[config.mk]
export PLATFORM = asap7
export DESIGN_NAME = barrett_precompute_64b
export DESIGN_NICKNAME = d
export VERILOG_FILES = /design/src/rtl/barrett_precompute_64b_pkg.sv /design/src/rtl/barrett_precompute_64b_bit_length.sv /design/src/rtl/barrett_precompute_64b.sv
export SDC_FILE = /design/constraint.sdc
export NUM_CORES = 1
export LEC_CHECK = 0
export BUFFER_PORTS_ARGS = -buffer_cell BUFx2_ASAP7_75t_R
export CAP_MARGIN = 5
export CORE_UTILIZATION = 55
export CORNER = BC
export DETAILED_ROUTE_END_ITERATION = 8
export GPL_ROUTABILITY_DRIVEN = 0
export PLACE_DENSITY = 0.83
export SLEW_MARGIN = 25
export SYNTH_ARGS = -nofsm -noshare
export SYNTH_HDL_FRONTEND = slang
export SYNTH_SLANG_ARGS = --single-unit
[constraint.sdc]
# times in ps, capacitances in fF
create_clock -name iClk -period 1530 [get_ports iClk]
set_input_delay 382.5 -clock iClk [delete_from_list [all_inputs] [get_ports iClk]]
set_output_delay 382.5 -clock iClk [all_outputs]
set_load 2 [all_outputs]
[src/rtl/barrett_precompute_64b_pkg.sv]
// rtl/barrett_precompute_64b_pkg.sv - shared constants and FSM encoding for the Barrett precompute block
package barrett_precompute_64b_pkg;

   localparam int DATA_W = 64;
   localparam int K_W    = 7;
   localparam int U_W    = 128;
   localparam int R_W    = 65;
   localparam int CNT_W  = 8;

   typedef enum logic [1:0] {
      IDLE = 2'd0,
      NORM = 2'd1,
      DIV  = 2'd2,
      DONE = 2'd3
   } state_t;

endpackage

[src/rtl/barrett_precompute_64b_bit_length.sv]
// rtl/barrett_precompute_64b_bit_length.sv - leading-one detector, returns bit length (0 for a zero input)
module bit_length_64b
   import barrett_precompute_64b_pkg::*;
(
   input  logic [DATA_W-1:0] value,
   output logic [K_W-1:0]    len
);

   always_comb begin
      len = '0;
      for (int i = 0; i < DATA_W; i++) begin
         if (value[i]) len = K_W'(i + 1);
      end
   end

endmodule

[src/rtl/barrett_precompute_64b.sv]
// rtl/barrett_precompute_64b.sv - computes K = bitlen(mod) and U = floor(2^(2K)/mod) by restoring division
module barrett_precompute_64b #(
   parameter int DATA_W = 64
) (
   input  logic                                   iClk,
   input  logic                                   iRstN,
   input  logic                                   iClr,
   input  logic                                   iStart,
   input  logic [DATA_W-1:0]                      iMod,
   output logic                                   oBusy,
   output logic                                   oValid,
   output logic                                   oErr,
   output logic [barrett_precompute_64b_pkg::K_W-1:0] oK,
   output logic [barrett_precompute_64b_pkg::U_W-1:0] oU
);

   import barrett_precompute_64b_pkg::*;

   state_t             state;
   logic [DATA_W-1:0]  mod_q;
   logic [R_W-1:0]     r;
   logic [U_W-1:0]     q;
   logic [CNT_W-1:0]   cnt;
   logic [K_W-1:0]     k;
   logic               first;
   logic               err_wait;

   logic [K_W-1:0]     msb_len;
   logic [R_W-1:0]     r_cand;
   logic [R_W:0]       diff;
   logic               ge;
   logic [R_W-1:0]     r_next;
   logic [U_W-1:0]     q_next;

   bit_length_64b u_bit_length (
      .value (mod_q),
      .len   (msb_len)
   );

   // r stays below mod (< 2^64) after every step, so dropping r[64] on the shift loses nothing
   always_comb begin
      r_cand = first ? r : {r[R_W-2:0], 1'b0};
      diff   = {1'b0, r_cand} - {2'b00, mod_q};
      ge     = ~diff[R_W];
      r_next = ge ? diff[R_W-1:0] : r_cand;
      q_next = {q[U_W-2:0], ge};
   end

   assign oBusy = (state != IDLE);

   always_ff @(posedge iClk) begin
      if (!iRstN || iClr) begin
         state    <= IDLE;
         mod_q    <= '0;
         r        <= '0;
         q        <= '0;
         cnt      <= '0;
         k        <= '0;
         first    <= 1'b0;
         err_wait <= 1'b0;
         oValid   <= 1'b0;
         oErr     <= 1'b0;
         oK       <= '0;
         oU       <= '0;
      end else begin
         case (state)
            IDLE: begin
               if (iStart) begin
                  mod_q <= iMod;
                  state <= NORM;
               end
            end
            NORM: begin
               if (mod_q == '0) begin
                  k        <= '0;
                  oK       <= '0;
                  oU       <= '0;
                  oErr     <= 1'b1;
                  err_wait <= 1'b1;
                  state    <= DONE;
               end else begin
                  k     <= msb_len;
                  r     <= R_W'(1);
                  q     <= '0;
                  cnt   <= {msb_len, 1'b0};
                  first <= 1'b1;
                  state <= DIV;
               end
            end
            DIV: begin
               r <= r_next;
               q <= q_next;
               if (first) begin
                  first <= 1'b0;
               end else begin
                  cnt <= cnt - 1'b1;
                  if (cnt == CNT_W'(1)) begin
                     oValid <= 1'b1;
                     oK     <= k;
                     oU     <= q_next;
                     oErr   <= 1'b0;
                     state  <= DONE;
                  end
               end
            end
            DONE: begin
               // a zero modulus lingers one extra cycle so its pulse lands two edges after start
               if (err_wait) begin
                  err_wait <= 1'b0;
                  oValid   <= 1'b1;
               end else begin
                  oValid <= 1'b0;
                  state  <= IDLE;
               end
            end
         endcase
      end
   end

endmodule

==> results of run 1 <==
-- cells in the mapped netlist, types with 2 or more instances --
cell	instances
OR3x1	274
OA21x2	328
AND5x1	12
XOR2x2	22
AO22x1	3
AND4x1	19
NOR2x1	346
OA211x2	127
XNOR2x1	10
AO21x1	78
XNOR2x2	137
NAND2x1	148
OAI22x1	43
BUFx6f	7
OA22x2	5
BUFx4f	4
AOI211x1	7
BUFx3	8
DFFHQNx1	412
MAJx2	47
INVx1	216
OR4x1	10
BUFx2	222
AND2x2	116
OR2x2	56
AO32x1	17
OAI21x1	25
NAND3x1	3
AND3x1	28
AO221x1	12
AOI221x1	2
AOI21x1	58
NOR3x1	2
FAx1	2
-- worst paths after layout --
check                     start            endpoint  slack [ps]  cells past startpoint
max reg2reg  first$_SDFFE_PP0P_  r[61]$_SDFFE_PP0P_         900                     24
max          first$_SDFFE_PP0P_  r[61]$_SDFFE_PP0P_         900                     24
min          r[63]$_SDFFE_PP0P_  r[63]$_SDFFE_PP0P_          37                      1
min reg2reg  r[63]$_SDFFE_PP0P_  r[63]$_SDFFE_PP0P_          37                      1
-- cells in the final DEF, fill, tap and decap left out, types with 3 or more instances in the layout --
cell type    n
XNOR2x2    137
DFFHQNx1   411
NAND2x1    145
BUFx4f       4
BUFx8        3
INVx1      216
AO21x1      78
AOI21x1     58
INVx5        3
BUFx6f       3
BUFx12       4
OA21x2     328
AND2x2     116
BUFx2      205
AOI211x1     7
OA211x2    127
OAI21x1     25
AO221x1     12
NOR2x1     346
OR4x1       10
OR3x1      274
XNOR2x1     10
AND4x1      19
OA22x2       5
MAJx2       47
AND3x1      27
AO22x1       3
OR2x2       55
NAND2x2      4
AO32x1      17
BUFx3       11
NAND3x1      3
XOR2x2      22
BUFx16f     23
OAI22x1     43
AND5x1      12
-- layout make-up --
type | count | area (µm²) | area share, %
Timing Repair Buffer | 223 | 17.6 | 4.80
Clock inverter | 8 | 1.31 | 0.357
Multi-Input combinational cell | 1945 | 203 | 55.2
Tap cell | 233 | 6.79 | 1.85
Inverter | 217 | 9.52 | 2.59
Clock buffer | 32 | 8.89 | 2.42
Sequential cell | 412 | 120 | 32.7
-- registers in the layout (all words and copies together) (netlist names) --
signal,cells
q,127
oErr,1
state,2
k,7
r,65
mod_q,64
oU,128
oK,7
err_wait,1
first,1
oValid,1
cnt,8
-- cell families after synthesis --
family | after synthesis | share of synthesized area (%)
AND/OR/NAND/NOR | 1017 | 25.7
AO/OA/AOI/OAI | 709 | 22.3
buffers and inverters | 460 | 8.05
flip-flops | 412 | 34.2
XOR/XNOR | 170 | 7.81
adder cells (fa/ha/maj) | 49 | 1.87
-- where the power goes --
part / leakage [nW] / internal (mW) / switching [mW]
Clock: 9.66 / 0.170 / 0.153
Combinational: 182 / 0.134 / 0.114
Sequential: 67.9 / 0.410 / 0.0106
-- layer usage --
| metal | up-vias | global-route usage [%] | routed length (µm) |
|---|---|---|---|
| M1 | 9407 | - | - |
| M2 | 13200 | 25.2 | 2570 |
| M3 | 1330 | 22.6 | 3450 |
| M4 | 165 | 1.79 | 607 |
| M5 | 2 | 1.63 | 158 |
| M6 | 2 | 0 | 0 |
| M7 | - | 0.0981 | 6 |
-- worst max-delay path: stages, from the launching register on --
cell      delay, ps
DFFHQNx2         67
BUFx3            67
AND2x2           27
AO21x1           16
INVx1            14
FAx1             32
NOR2x1           12
OA211x2          29
AO21x1           18
OA211x2          27
OA21x2           20
OA21x2           17
OA22x2           21
AOI21x1          16
OA21x2           24
OAI21x1          13
AOI21x1          22
OA21x2           24
OA211x2          25
NAND2x1           7
AO221x2          31
AO21x1           23
AND3x1           15
OR3x1            21
OAI21x1           6
-- per-stage QoR --
step,worst slack [ps],util [%]
after floorplan,893,-
after global placement,891,56.2
after detailed placement,888,56.2
after CTS,911,57.8
after global routing,886,58.0
final,900,58.0
==> results.py, run 1 <==
metrics = {
    "worst_hold_path": {
        "hp-class": "flip-flop to flip-flop",
    },
    "clock_network": {
        "cts_tree": "done",
        "cts.clk_slew.worst_paths_ps": 15,
        "clk_latency_ps": 77,
        "cts_root_buf": "BUFx8",
        "htreeDepth": 1,
        "cts-hold-fix-buffers": 0,
        "numCtsBuffers": 22,
        "cts_resized": 0,
        "cts_buffer_depth": 3,
        "postCtsSetupBuffers": 0,
        "clock_sinks": 412,
    },
    "setup_path": {
        "crit_fanout": 65,
        "worstSetupPathType": "flip-flop to flip-flop",
        "critPathRequiredTime_ps": 1589,
        "endpoint_kind": "flip-flop",
        "start_kind": "flip-flop",
        "arrival_ps": 689,
    },
    "place": {
        "placed_cells": 3026,
        "dpl-instance-area_um2": 356,
        "dp_hpwl_um": 4500,
        "port_buffers": 205,
    },
    "finish": {
        "antennaDiodeCount": 0,
        "fin_area_um2": 367,
        "final_nets": 2891,
        "instances_no_fill": 3070,
        "area_growth_pct": 4.59,
        "drive_above_1_share_pct": 39.2,
        "fillCellCount": 3070,
    },
    "synthesis": {
        "synth.largest_area_cell": "DFFHQNx1",
        "seq_area_frac_synth_pct": 34.2,
        "synth_area_leaders": "DFFHQNx1 34%, OA21x2 9.5%, NOR2x1 8.6%, OR3x1 6.8%, XNOR2x2 6.3%",
        "netlist_area_um2": 351,
        "yosys_warnings": 1,
        "ys.flop_type": "DFFHQNx1",
        "syn_nets": 2887,
        "synth.ff_latch_count": 412,
        "syn-instance-count": 2817,
        "synth.distinct_cells": 45,
        "synthArstFlopShare_pct": 0,
        "synth_top_area_share_pct": 34.2,
        "avgSynthCellArea_um2": 0.125,
    },
    "sta": {
        "finClkSkew_ps": 10.9,
        "setup_viol": 0,
        "rsz0062_at_grt": "false",
        "setup_tns_ps": 0,
        "whs_ps": 37.3,
        "fin_crit_ps": 630,
        "timing.final.crit_share_pct": 41.2,
        "slew_headroom_pct": 1.08,
        "fmax_ghz": 1.59,
        "worstMarginPinSlew_ps": 317,
        "finalHoldViolCount": 0,
        "drv_slew": 0,
    },
    "power": {
        "ir_worst_vdd_uv": 1270,
        "p_leak_nw": 260,
        "totalPowerFinal_mw": 0.991,
        "power.density_nw_per_um2": 2700,
    },
    "routing": {
        "dr.pass1.iters": 4,
        "viasPerCell": 7.84,
        "wirelength_um": 6800,
        "vias": 24100,
        "wl_per_cell_um": 2.21,
        "drt-initial-drc-count": 653,
        "drcViolationCount": 0,
        "drtAntennaViolNets": 0,
    },
    "status": {
        "status": "complete, no violations",
    },
    "global_routing": {
        "grt_pass1_vias": 22000,
        "grt_use_total_pct": 10.6,
        "grt_max_degree": 144,
        "grt-ovfl-total": 0,
        "grt_pass1_wl_um": 10800,
    },
    "floorplanning": {
        "fp.coreArea_um2": 633,
        "initial_core_util_pct": 55.4,
        "pin_count": 206,
        "die_w_um": 27.3,
        "die-area_um2": 743,
        "die_h_um": 27.3,
        "row_count": 93,
    },
    "job": {
        "maxCapViolCount": 0,
    },
}
Power figures use the tool's default switching activity.
==> run 2: changes to the inputs <==
- PLACE_DENSITY: 0.83 -> 0.86
- clock period: 1530 -> 515 ps (I/O delays scaled with it)
==> results.py, run 2 (synthesis gave the netlist of run 1 again) <==
metrics = {
    "floorplanning": {
        "die_h_um": 27.3,
        "die-area_um2": 743,
        "pin_count": 206,
        "row_count": 93,
        "fp.coreArea_um2": 633,
        "die_w_um": 27.3,
        "initial_core_util_pct": 55.4,
    },
    "setup_path": {
        "start_kind": "flip-flop",
        "timing.rr.start": "first$_SDFFE_PP0P_",
        "slowest_stage": "DFFHQNx2",
        "critPathMaxStageDelay_ps": 51,
        "reg2reg_to": "r[58]$_SDFFE_PP0P_",
        "cpMostUsedCell": "OA21x2",
        "endpoint_kind": "flip-flop",
        "arrival_ps": 589,
        "critPathRequiredTime_ps": 571,
        "crit_fanout": 65,
        "rrSetupSlack_ps": -17,
        "rr_worst_depth": 21,
        "worstSetupPathType": "flip-flop to flip-flop",
        "path_cells": "BUFx3 -> BUFx6f -> AND2x2 -> AOI21x1 -> XNOR2x2 -> NOR2x1 -> OR2x2 -> MAJx2 -> MAJx2 -> AND4x1 -> OA21x2 -> OAI21x1 -> OA21x2 -> OA21x2 -> OR4x1 -> AND2x2 -> NAND2x2 -> BUFx6f -> AND2x4 -> XNOR2x2 -> OAI22x1",
    },
    "global_routing": {
        "grt_use_m2_pct": 25.3,
        "grt_max_degree": 134,
        "grt-ovfl-total": 0,
        "grt-busiest-layer": "M2",
        "grt_use_total_pct": 10.9,
        "grt_use_m3_pct": 23.5,
        "m4_usage_pct": 1.81,
        "grt_pass1_wl_um": 11000,
        "grt_pass1_vias": 22500,
    },
    "place": {
        "dp_hpwl_um": 4680,
        "port_buffers": 205,
        "placed_cells": 3066,
    },
    "sta": {
        "worstMarginPinSlew_ps": 222,
        "setup_ws_ps": -17.5,
        "timing.final.crit_share_pct": 103,
        "setup_viol": 48,
        "finalHoldViolCount": 0,
        "drv_slew": 0,
        "rsz0062_at_grt": "true",
        "slew_headroom_pct": 30.6,
        "finClkSkew_ps": 9.26,
        "fmax_ghz": 1.88,
        "fin_crit_ps": 532,
    },
    "routing": {
        "drtAntennaViolNets": 0,
        "m4_length_um": 665,
        "wl_m3_um": 3560,
        "wl_per_cell_um": 2.23,
        "vias": 24500,
        "wirelength_um": 6980,
        "wl_m2_um": 2560,
        "dr.pass1.iters": 4,
        "viasPerCell": 7.81,
        "drt-initial-drc-count": 760,
        "drcViolationCount": 0,
    },
    "finish": {
        "top_register": "oU",
        "final_nets": 2953,
        "drive_above_1_share_pct": 41.2,
        "multi_input_comb_area_um2": 204,
        "seqCellArea_um2": 120,
        "instances_no_fill": 3132,
        "fillCellCount": 3007,
        "layout_commonest_cell": "DFFHQNx1",
        "antennaDiodeCount": 0,
        "final_util_pct": 59.3,
        "reg_top3": "oU x128, q x127, r x65",
        "final_cell_mix": "411 x DFFHQNx1, 328 x NOR2x1, 328 x OA21x2",
        "largest_reg_flops": 128,
        "area_growth_pct": 7.04,
    },
    "worst_hold_path": {
        "min-delay-start": "r[61]$_SDFFE_PP0P_",
        "hp-class": "flip-flop to flip-flop",
        "hold_end": "r[61]$_SDFFE_PP0P_",
        "min_path_cells": 1,
    },
    "status": {
        "status": "finished, violations left",
        "violations": "negative setup slack",
    },
    "power": {
        "power.density_nw_per_um2": 8210,
        "totalPowerFinal_mw": 3.08,
        "ir_worst_vdd_uv": 4490,
        "p_leak_nw": 269,
    },
    "clock_network": {
        "clock_sinks": 412,
        "cts_root_buf": "BUFx8",
        "clk_latency_ps": 76,
        "cts_buffer_depth": 3,
        "cts_tree": "done",
        "cts-hold-fix-buffers": 0,
        "htreeDepth": 1,
        "numCtsBuffers": 22,
        "cts.clk_slew.worst_paths_ps": 14,
    },
    "job": {
        "maxCapViolCount": 0,
    },
}
run 2: per-stage QoR:
step	TNS (ps)	instance area, µm²	setup slack, ps	hold slack (ps)
after floorplan	-1413	354	-77.8	34.8
after global placement	-12.6	361	-7.01	36.3
after detailed placement	-43.4	361	-13.4	36.3
after CTS	-9.70	373	-2.62	36.5
after global routing	-556	376	-22.5	37.9
final	-302	376	-17.5	36.4
run 2: cell type report:
cell class | count | area share [%]
inverters | 217 | 2.54
clock buffers | 37 | 2.72
multi-input cells | 1946 | 54.4
well taps | 233 | 1.81
flip-flops and latches | 412 | 32.0
clock inverters | 3 | 0.206
repair buffers | 284 | 6.38
run 2: how the worst max path moves through the flow:
stage,to,depth (start not counted),start
6_report,r[58]$_SDFFE_PP0P_,21,first$_SDFFE_PP0P_
2_1_floorplan,r[43]$_SDFFE_PP0P_,30,first$_SDFFE_PP0P_
5_1_grt,r[59]$_SDFFE_PP0P_,25,first$_SDFFE_PP0P_
3_3_place_gp,r[43]$_SDFFE_PP0P_,25,first$_SDFFE_PP0P_
4_1_cts,r[57]$_SDFFE_PP0P_,25,first$_SDFFE_PP0P_
3_5_place_dp,r[43]$_SDFFE_PP0P_,25,first$_SDFFE_PP0P_
run 2: power by group:
group	internal [mW]	leakage (nW)	switching, mW
Clock	0.571	10.5	0.444
Sequential	1.22	67.9	0.0298
Combinational	0.450	191	0.370
Total	2.24	269	0.843
run 2: metal layers:
| layer | up-vias | share of wire [%] |
|---|---|---|
| M1 | 9531 | - |
| M2 | 13300 | 37 |
| M3 | 1425 | 51 |
| M4 | 174 | 9.5 |
| M5 | 2 | 2.8 |
| M6 | 0 | 0.014 |
| M7 | - | 0 |
run 2: repair_timing:
item / in CTS / in global routing
cloned: 0 / 2
gates resized for setup: 2 / 12
setup buffers: 7 / 15
setup endpoints to repair: 12 / 57
pin swaps: 9 / 21
run 2: critical path, delay by kind of cell, from the launching register on:
family                   cells  cell delay (ps)
flip-flops                   1               51
adder cells (fa/ha/maj)      2               36
buffers and inverters        3               64
AO/OA/AOI/OAI                6               97
XOR/XNOR                     2               56
AND/OR/NAND/NOR              8              174
